### src/rtl/cipo_pkg.sv
// Shared constants and FSM state type for the CIPO oversampling front end.
package cipo_pkg;

  localparam int CIPO4X_WIDTH    = 74;
  localparam int SAMPLES_PER_BIT = 4;
  localparam int CIPO_BITS       = 16;
  localparam int MAX_PHASE       = 11;

  typedef enum logic {
    IDLE,
    CAPTURE
  } captureState_t;

endpackage

### src/rtl/cipo_sync.sv
// Generic flop-chain synchronizer for asynchronous headstage inputs.
module cipo_sync #(
  parameter int STAGES = 2
) (
  input  logic clock,
  input  logic reset,
  input  logic async_i,
  output logic sync_o
);

  logic [STAGES-1:0] chain_q;

  always_ff @(posedge clock or posedge reset) begin
    if (reset) begin
      chain_q <= '0;
    end else begin
      chain_q <= {chain_q[STAGES-2:0], async_i};
    end
  end

  assign sync_o = chain_q[STAGES-1];

endmodule

### src/rtl/cipo_oversample_capture.sv
// Captures a frame's worth of 4x-oversampled CIPO samples and presents them
// to the phase selector as one held window with a single-cycle valid strobe.
module cipo_oversample_capture
  import cipo_pkg::*;
#(
  parameter int SYNC_STAGES = 2,
  parameter int WINDOW      = CIPO4X_WIDTH
) (
  input  logic              dataclk,
  input  logic              reset,
  input  logic              cipo_in,
  input  logic              frame_start,
  input  logic              overrun_clr,
  output logic [WINDOW-1:0] CIPO4x,
  output logic              cipo4x_valid,
  output logic              busy,
  output logic              overrun
);

  localparam int CNT_W = $clog2(WINDOW);
  localparam logic [CNT_W-1:0] LAST_SAMPLE = CNT_W'(WINDOW - 1);

  logic              cipoSync;
  captureState_t     state_q, state_d;
  logic [CNT_W-1:0]  cnt_q, cnt_d;
  logic [WINDOW-1:0] shreg_q, shreg_d;
  logic [WINDOW-1:0] window_q, window_d;
  logic              valid_q, valid_d;
  logic              overrun_q, overrun_d;

  cipo_sync #(
    .STAGES (SYNC_STAGES)
  ) u_sync (
    .clock   (dataclk),
    .reset   (reset),
    .async_i (cipo_in),
    .sync_o  (cipoSync)
  );

  always_ff @(posedge dataclk or posedge reset) begin
    if (reset) begin
      state_q   <= IDLE;
      cnt_q     <= '0;
      shreg_q   <= '0;
      window_q  <= '0;
      valid_q   <= 1'b0;
      overrun_q <= 1'b0;
    end else begin
      state_q   <= state_d;
      cnt_q     <= cnt_d;
      shreg_q   <= shreg_d;
      window_q  <= window_d;
      valid_q   <= valid_d;
      overrun_q <= overrun_d;
    end
  end

  // A strobe during capture restarts the window; the last sample bypasses
  // the shift register so the window publishes on the same edge.
  always_comb begin
    state_d   = state_q;
    cnt_d     = cnt_q;
    shreg_d   = shreg_q;
    window_d  = window_q;
    valid_d   = 1'b0;
    overrun_d = overrun_q;
    if (overrun_clr) begin
      overrun_d = 1'b0;
    end
    case (state_q)
      IDLE: begin
        if (frame_start) begin
          state_d = CAPTURE;
          cnt_d   = '0;
        end
      end
      CAPTURE: begin
        if (frame_start) begin
          cnt_d     = '0;
          overrun_d = 1'b1;
        end else begin
          shreg_d[cnt_q] = cipoSync;
          if (cnt_q == LAST_SAMPLE) begin
            window_d = shreg_d;
            valid_d  = 1'b1;
            state_d  = IDLE;
            cnt_d    = '0;
          end else begin
            cnt_d = cnt_q + 1'b1;
          end
        end
      end
      default: state_d = IDLE;
    endcase
  end

  assign CIPO4x       = window_q;
  assign cipo4x_valid = valid_q;
  assign busy         = (state_q == CAPTURE);
  assign overrun      = overrun_q;

endmodule

### config.mk
export PLATFORM = ihp-sg13g2
export DESIGN_NAME = cipo_oversample_capture
export DESIGN_NICKNAME = d
export VERILOG_FILES = /design/src/rtl/cipo_pkg.sv /design/src/rtl/cipo_sync.sv /design/src/rtl/cipo_oversample_capture.sv
export SDC_FILE = /design/constraint.sdc
export NUM_CORES = 1
export LEC_CHECK = 0
export BUFFER_PORTS_ARGS = -buffer_cell sg13g2_buf_2
export CAP_MARGIN = 5
export CORE_MARGIN = 20
export CORE_UTILIZATION = 54
export CTS_CLUSTER_SIZE = 8
export DETAILED_ROUTE_END_ITERATION = 8
export GPL_ROUTABILITY_DRIVEN = 0
export PLACE_DENSITY_LB_ADDON = 0.3
export SLEW_MARGIN = 10
export SYNTH_ARGS = -nofsm -noshare
export SYNTH_HDL_FRONTEND = slang
export SYNTH_SLANG_ARGS = --single-unit
### constraint.sdc
create_clock -name dataclk -period 3.94 [get_ports dataclk]
set_input_delay 0.394 -clock dataclk [delete_from_list [all_inputs] [get_ports dataclk]]
set_output_delay 0.394 -clock dataclk [all_outputs]
set_load 0.02 [all_outputs]
==> metrics.cfg, run 1 <==
[finish]
antenna_cells = 0
nets = 841
area_delta_synth_final_pct = 14.83
seqCellArea_um2 = 7789
multi_input_area_um2 = 5991
final_area_um2 = 16770
fillerInstances = 1217
final_cell_mix = 220 x mux2_1, 159 x dfrbpq_1, 99 x buf_1
layout-drive-gt1-share_pct = 16.41
final_common_cell = mux2_1

[clock_network]
path_clk_slew_ns = 0.03
cts_root_buf = buf_8
cts_resized = 0
clkSinkCount = 159
cts_tree = done
cts_buffer_depth = 3
cts_setup_buffers = 0
clk_latency_ns = 0.37
cts_inserted_buffers = 49
cts_hold_buf = 0
htreeDepth = 5

[setup_path]
crit_required_ns = 4.19
cp_common_cell = buf_1
cp-end-kind = flip-flop
worstSetupPathType = reg -> reg
ff2ff_path_depth = 6
cpMaxStageDelayCell = nand3_1
crit_chain = buf_1 > nor3_2 > nand3_1 > buf_1 > buf_1 > mux2_1
cp.buffers_inverters = 3
critical-path-max-stage-delay_ns = 0.48
path_depth = 6
startpoint_type = flip-flop
path_delay_family = simple AND/OR/NAND/NOR gates
crit_fanout = 8
cp.arrival_ns = 2.14

[yosys]
synth_area_um2 = 14600
ys_warn_count = 1
synth_nets = 691
syn_inst = 686
ys_ff_latch = 159
seq_area_frac_synth_pct = 53.34
syn_avg_cell_area_um2 = 21.29
synth.distinct_cells = 33

[status]
violations = fanout limit
status = finished, violations left

[sta]
skew_ns = 0.009779
hold_viol = 0
maxSlewHeadroom_pct = 79.26
fmax_ghz = 0.5303
rsz0062_at_grt = false
worst_pin_slew_ns = 0.5200
period_needed_ns = 1.886
fin_crit_sh_pct = 47.86
setup_viol = 0
fin_tns_setup_ns = 0
maxSlewViolCount = 0
drv_fanout = 1

[die]
core_area_um2 = 26060
pin_count = 82
dieArea_um2 = 41800
taps = 0
rows = 42
start_util_pct = 56.04
die_y_um = 204.5
fp.dieW_um = 204.5

[pwr]
p_leak_uw = 0.7005
peakVddDrop_mv = 4.078
power_density_nw_per_um2 = 243.2

[grt]
grt.total_usage_pct = 8.860
antenna_found_initial = 0
grt_max_degree = 17
grt_pass1_wl_um = 42470
overflow = 0
grt_pass1_vias = 5979

[placed_design]
hpwl_um = 20330
dpl-instance-area_um2 = 15260
io_buffer_count = 81

[detailed_routing]
via_per_inst = 6.698
first_iter_violations = 301
wl_um = 27530
drc = 0
wl_per_cell_um = 32.97
dr.pass1.iters = 5
vias = 5593
ant_nets = 0

[job]
drv_cap = 0

[hold_path]
hp-class = in -> reg
min_path_cells = 1

[layer usage]
layer   wire length (µm)  share of wire [%]  GRT usage (%)  up-vias
Metal3             12110                 44          13.88      195
Metal4              1363                5.0         0.4014        0
Metal5                 0                  0              0        -
Metal1                 -                  -              -     2831
Metal2             14060                 51          22.12     2567
[registers in the layout, summed over array words and instances, names as in the netlist]
name,cells
CIPO4x,74
busy,1
u_sync.chain_q,2
overrun,1
cipo4x_valid,1
cnt_q,7
shreg_q,73
[cells in the mapped netlist, drive strengths merged]
library cell / number / area, µm²
dfrbpq: 159 / 7789
nor3: 40 / 370.1
a221oi: 1 / 14.52
nand3: 33 / 299.4
buf: 81 / 796.5
a21o: 1 / 12.70
nor2: 70 / 515.3
or3: 2 / 25.40
or2: 6 / 54.43
nor4: 10 / 108.9
xor2: 3 / 43.55
and2: 2 / 18.14
nand3b: 3 / 38.10
mux2: 220 / 3992
nand2b: 6 / 65.32
a22oi: 1 / 10.85
inv: 5 / 27.22
and3: 1 / 12.70
xnor2: 1 / 14.52
nand2: 14 / 105.2
nor2b: 5 / 48.99
a21oi: 3 / 27.22
or4: 2 / 29.03
nand4: 17 / 185.1
[where the power goes]
part	total, µW	internal, µW	switching, µW
Clock	1730	1200	525
Combinational	121	41.9	79.0
Sequential	2230	2220	10.0
Total	4080	3460	614
[path summary, 6_finish.rpt]
path | startpoint | to | slack, ns
max | cnt_q[2]$_DFFE_PP0P_ | CIPO4x[59]$_DFFE_PP0P_ | 2.05
min | cipo_in | u_sync.chain_q[0]$_DFF_PP0_ | 0.11
max reg2reg | cnt_q[2]$_DFFE_PP0P_ | CIPO4x[59]$_DFFE_PP0P_ | 2.05
min reg2reg | u_sync.chain_q[0]$_DFF_PP0_ | u_sync.chain_q[1]$_DFF_PP0_ | 0.20
max in group asynchronous | reset | shreg_q[54]$_DFFE_PP0P_ | 2.53
min in group asynchronous | reset | shreg_q[22]$_DFFE_PP0P_ | 0.40
[layout make-up]
cell class / count / area share [%]
Timing Repair Buffer: 180 / 8.666
Multi-Input combinational cell: 441 / 35.72
Clock buffer: 49 / 8.969
Clock inverter: 1 / 0.03246
Sequential cell: 159 / 46.45
Inverter: 5 / 0.1623
[logic make-up after synthesis]
| family | synth area share [%] |
|---|---|
| XOR/XNOR | 0.3976 |
| AND/OR/NAND/NOR | 12.85 |
| buffers and inverters | 5.640 |
| flip-flops | 53.34 |
| multiplexers | 27.33 |
| AO/OA/AOI/OAI | 0.4470 |
[through the flow]
| step | setup slack (ns) | total power [µW] | hold slack, ns | instances | util (%) |
|---|---|---|---|---|---|
| after floorplan | 0.6318 | 2343 | 0.1836 | 686 | - |
| after global placement | 1.906 | 2362 | 0.1918 | 785 | 58.56 |
| after detailed placement | 1.816 | 2366 | 0.1938 | 785 | 58.56 |
| after CTS | 2.055 | 4090 | 0.07936 | 835 | 64.35 |
| after global routing | 1.896 | 4179 | 0.06440 | 835 | 64.35 |
| final | 2.054 | 4079 | 0.1087 | 835 | 64.35 |
Note: power is estimated with default switching activity, not from simulation.
==> run 2, diff against run 1 <==
ABC_AREA = 1   (was not set)
clock period = 1.8 ns   (was 3.94 ns; I/O delays follow)
==> run 2 against run 1 <==
  * The run still ends with fanout limit unresolved
  * Via count is 24% higher
  * Synthesized cell count is 51% higher
  * Area after synthesis is 3.3% higher
  * Register-to-register slack worse by 1.7 ns
  * Critical path depth is 3 higher
  * Non-clock buffer count is 29 higher
  * Flip-flop and latch count stayed put
  * Highest routed layer is now Metal5
==> metrics.cfg, run 2 <==
[yosys]
ys.flop_type = dfrbpq_1
synth_top_cell_area_share_pct = 51.65
synth_area_um2 = 15080
syn_avg_cell_area_um2 = 14.60
yosysMostFrequentCell = nand2_1
ys_ff_latch = 159
seq_area_frac_synth_pct = 51.65
synth_commonest_cells = 626 x nand2_1, 159 x dfrbpq_1, 86 x nand3_1
syn_inst = 1033
synth.distinct_cells = 23
synthTopCellsByArea = dfrbpq_1 52%, nand2_1 30%, nand3_1 5.2%
synth_nets = 1038
ys_warn_count = 1
yosys.area.top_type = dfrbpq_1

[finish]
final_area_um2 = 17260
area_delta_synth_final_pct = 14.44
final_cell_mix = 626 x nand2_1, 159 x dfrbpq_1, 116 x buf_1
final_common_cell = nand2_1
final_util_pct = 63.75
layout-drive-gt1-share_pct = 15.79
nets = 1235
final_cell_count_no_fill = 1229
fillerInstances = 1420
largest_register_ff_count = 74
antenna_cells = 0

[pwr]
power_uw = 9499
power_density_nw_per_um2 = 550.4
peakVddDrop_mv = 33.27
p_leak_uw = 0.7069

[grt]
grt_pass1_vias = 7058
overflow = 0
grt_max_degree = 17
grt_pass1_wl_um = 44100
antenna_found_initial = 0
grt.total_usage_pct = 8.832

[detailed_routing]
first_iter_violations = 265
dr.pass1.iters = 5
wl_metal4_um = 705
metal3_length_um = 12210
wl_um = 27930
ant_nets = 0
vias = 6912
wl_per_cell_um = 22.72
wirelength_metal2_um = 15010
drc = 0
via_per_inst = 5.624

[sta]
skew_ns = 0.008580
rsz0062_at_grt = false
drv_fanout = 1
fin_tns_setup_ns = 0
fin_crit_sh_pct = 83.31
period_needed_ns = 1.500
fmax_ghz = 0.6669
maxSlewHeadroom_pct = 88.00
worst_pin_slew_ns = 0.3009
maxSlewViolCount = 0
setup_viol = 0
hold_viol = 0

[placed_design]
io_buffer_count = 81
hpwl_um = 20670
dpl-instance-area_um2 = 15700
placed_cells = 1176

[clock_network]
cts_tree = done
cts_root_buf = buf_8
path_clk_slew_ns = 0.02
clkSinkCount = 159
cts_inserted_buffers = 49
clk_latency_ns = 0.37
cts_buffer_depth = 3
cts_resized = 0
htreeDepth = 5

[status]
violations = fanout limit
status = finished, violations left

[setup_path]
crit_fanout = 8
path_delay_family = buffers and inverters
cpMaxStageDelayCell = dlygate4sd3_1
cp.buffers_inverters = 5
cp-end-kind = flip-flop
crit_chain = dlygate4sd3_1 > buf_2 > nor2_1 > inv_1 > nor2_2 > buf_1 > buf_1 > nand2_1 > nand2_1
crit_required_ns = 2.04
cp.arrival_ns = 1.74
critical-path-max-stage-delay_ns = 0.37
startpoint_type = input pin
worstSetupPathType = in -> reg

[die]
taps = 0
core_area_um2 = 27070
fp.dieW_um = 207.1
pin_count = 82
start_util_pct = 55.71
die_y_um = 207.1
dieArea_um2 = 42900
rows = 43

[job]
drv_cap = 0

[hold_path]
hp-class = reg -> reg

==> run 2: cell types whose count changed after synthesis, sizes merged, moves of 17 or more <==
cell / before / now
nand2: 14 / 660
mux2: 220 / 0
nand3: 33 / 86
nor2: 70 / 17
nor3: 40 / 2
inv: 5 / 25
buf: 81 / 63
nand4: 17 / 0
==> run 2: repair_timing <==
item                      4_1_cts  5_1_grt
hold buffers                    3        0
hold endpoints to repair        3        0
setup buffers                   0        0
==> run 2: cells by family after synthesis <==
group	count (synthesis)	share of synthesized area (%)
AO/OA/AOI/OAI	16	0.9865
XOR/XNOR	1	0.09625
buffers and inverters	88	8.049
flip-flops	159	51.65
AND/OR/NAND/NOR	769	39.22
==> run 2: worst register-to-register path, delay by kind of cell (launching register included) <==
kind / cells / stage delay (ns)
flip-flops: 1 / 0.21
AND/OR/NAND/NOR: 4 / 0.48
buffers and inverters: 4 / 0.65
==> run 2: stage by stage <==
| stage | worst slack (ns) | hold slack [ns] |
|---|---|---|
| after detailed placement | 0.3188 | 0.1855 |
| after global placement | 0.3872 | 0.1845 |
| after CTS | 0.3046 | 0.1916 |
| after global routing | 0.1804 | 0.1944 |
| final | 0.3005 | 0.1912 |
| after floorplan | 0.03278 | 0.1836 |
==> run 2: layout make-up <==
class | instances | area [µm²] | share of cell area (%)
Multi-Input combinational cell | 786 | 6078 | 35.22
Clock inverter | 1 | 5.443 | 0.03154
Clock buffer | 49 | 1504 | 8.715
Timing Repair Buffer | 209 | 1713 | 9.924
Inverter | 25 | 168.7 | 0.9777
Sequential cell | 159 | 7789 | 45.13
==> run 2: path summary, 6_finish.rpt <==
| check | startpoint | endpoint | slack, ns | depth (start not counted) |
|---|---|---|---|---|
| min in group asynchronous | reset | CIPO4x[69]$_DFFE_PP0P_ | 0.26 | 3 |
| max reg2reg | busy$_DFF_PP0_ | CIPO4x[16]$_DFFE_PP0P_ | 0.33 | 8 |
| min | u_sync.chain_q[0]$_DFF_PP0_ | u_sync.chain_q[1]$_DFF_PP0_ | 0.19 | 0 |
| max | frame_start | CIPO4x[16]$_DFFE_PP0P_ | 0.30 | 9 |
| min reg2reg | u_sync.chain_q[0]$_DFF_PP0_ | u_sync.chain_q[1]$_DFF_PP0_ | 0.19 | 0 |
| max in group asynchronous | reset | CIPO4x[73]$_DFFE_PP0P_ | 1.12 | 5 |
==> run 2: where the power goes <==
part	internal, µW	switching, µW	total (µW)
logic	172	494	665
registers	4980	62.2	5040
clock network	2630	1160	3790
total	7780	1720	9500
==> run 2: metal layers <==
metal	GRT usage (%)	vias to the layer above	part of all wire [%]
Metal1	-	3704	-
Metal2	22.25	3088	54
Metal3	13.99	118	44
Metal5	0	-	0.021
Metal4	0	2	2.5
==> run 3, diff against run 2 <==
clock period = 1.55 ns   (was 1.8 ns; I/O delays follow)
==> run 3 against run 2 <==
  * The flow still finishes with violations (fanout limit)
  * Critical path type is now reg -> reg
  * Combinational power up 15%
  * Sequential power rose by 16%
  * Utilization is 0.35 points higher
==> metrics.cfg, run 3 (same netlist as run 2, synthesis figures left out) <==
[status]
status = finished, violations left
violations = fanout limit

[detailed_routing]
metal3_length_um = 12270
drc = 0
first_iter_violations = 296
via_per_inst = 5.638
ant_nets = 0
wl_metal4_um = 820
wl_per_cell_um = 22.53
wl_um = 27870
dr.pass1.iters = 5
wirelength_metal2_um = 14780
vias = 6974

[die]
pin_count = 82
rows = 43
dieArea_um2 = 42900
die_y_um = 207.1
fp.dieW_um = 207.1
start_util_pct = 55.71
taps = 0
core_area_um2 = 27070

[grt]
grt_pass1_wl_um = 43700
grt_max_degree = 17
grt_pass1_vias = 6977
overflow = 0
grt.total_usage_pct = 8.851
antenna_found_initial = 0

[finish]
layout-drive-gt1-share_pct = 15.93
final_cell_mix = 626 x nand2_1, 159 x dfrbpq_1, 122 x buf_1
nets = 1243
final_common_cell = nand2_1
largest_register_ff_count = 74
area_delta_synth_final_pct = 15.06
antenna_cells = 0
final_cell_count_no_fill = 1237

[clock_network]
cts_tree = done
clk_latency_ns = 0.39
path_clk_slew_ns = 0.03
clkSinkCount = 159
cts_inserted_buffers = 49
cts_root_buf = buf_8
cts_buffer_depth = 3
htreeDepth = 5

[sta]
rsz0062_at_grt = false
period_needed_ns = 1.365
fin_ws_ns = 0.1846
worst_pin_slew_ns = 0.2744
maxSlewHeadroom_pct = 89.06
hold_viol = 0
setup_viol = 0
fmax_ghz = 0.7324
maxSlewViolCount = 0
fin_tns_setup_ns = 0
drv_fanout = 1
fin_crit_sh_pct = 88.09
skew_ns = 0.02971

[setup_path]
crit_chain = inv_2 > nand2_1 > nor2_2 > nand2_2 > nor2_2 > buf_4 > buf_1 > buf_2 > nand2_1 > o21ai_1
startpoint_type = flip-flop
critical-path-max-stage-delay_ns = 0.21
cpMaxStageDelayCell = dfrbpq_1
worstSetupPathType = reg -> reg
crit_required_ns = 1.78
rrSetupSlack_ns = 0.18
cp.arrival_ns = 1.60
cp-end-kind = flip-flop
cp.buffers_inverters = 4
crit_fanout = 8
path_delay_family = simple AND/OR/NAND/NOR gates

[pwr]
switching_power_uw = 1998
seqPwrFrac_pct = 53.0
peakVddDrop_mv = 19.09
p_leak_uw = 0.7106
internal_power_uw = 9051
power_density_nw_per_um2 = 636.7
p_sw_share_pct = 18.08
combPwrFrac_pct = 6.9
clock_power_share_pct = 40.1

[job]
drv_cap = 0

[placed_design]
hpwl_um = 20850
placed_cells = 1184
dp_slack_ns = 0.1717
io_buffer_count = 81

[hold_path]
hp-class = in -> async

run 3: cell count changes in the layout (fill, tap and decap cells not counted), sizes merged:
cell	before	now
buf	255	263
run 3: worst paths after layout:
| path | start | cells past startpoint | end |
|---|---|---|---|
| max | cnt_q[5]$_DFFE_PP0P_ | 10 | CIPO4x[73]$_DFFE_PP0P_ |
| min | reset | 3 | shreg_q[12]$_DFFE_PP0P_ |
| max reg2reg | cnt_q[5]$_DFFE_PP0P_ | 10 | CIPO4x[73]$_DFFE_PP0P_ |
| min reg2reg | u_sync.chain_q[0]$_DFF_PP0_ | 0 | u_sync.chain_q[1]$_DFF_PP0_ |
| max in group asynchronous | reset | 4 | CIPO4x[1]$_DFFE_PP0P_ |
| min in group dataclk | u_sync.chain_q[0]$_DFF_PP0_ | 0 | u_sync.chain_q[1]$_DFF_PP0_ |
run 3: what timing repair did:
action / in CTS / in global routing
setup endpoints to repair: 0 / 4
hold buffers: 3 / 0
resized for setup: 0 / 2
hold endpoints to repair: 3 / 0
setup buffers: 0 / 0
run 3: worst min-delay path, cell delays in order:
cell and delay [ns]:
buf_2 0.07, inv_4 0.06, buf_4 0.12
run 3: per-stage QoR:
stage / instance area (µm²) / utilization, % / hold slack, ns / power [µW]
6_report: 17350 / 64.10 / 0.1329 / 11050
3_5_place_dp: 15790 / 58.31 / 0.1850 / 6653
4_1_cts: 17340 / 64.06 / 0.1353 / 11070
2_1_floorplan: 15090 / - / 0.1836 / 6478
3_3_place_gp: 15790 / 58.31 / 0.1848 / 6632
5_1_grt: 17350 / 64.10 / 0.09867 / 11390
run 3: metal layers:
| metal | vias up | global-route usage [%] | share of wire [%] |
|---|---|---|---|
| Metal1 | 3715 | - | - |
| Metal2 | 3123 | 22.15 | 53 |
| Metal3 | 136 | 13.99 | 44 |
| Metal4 | 0 | 0.1779 | 2.9 |
| Metal5 | - | 0 | 0 |
run 3: cell type report:
class                      count  area (µm²)
fill                        1379        9720
sequential                   159        7789
multi-input combinational    786        6082
timing repair buffer         217        1800
clock buffer                  49        1504
inverter                      25       172.4
clock inverter                 1       5.443
run 3: power by group through the flow:
stage / sequential (µW) / clock (µW) / combinational, µW
CTS: 5860 / 4450 / 764
global route: 5870 / 4670 / 857
floorplan: 5880 / 0 / 600
detailed placement: 5900 / 0 / 753
global placement: 5890 / 0 / 738
finish: 5860 / 4430 / 764
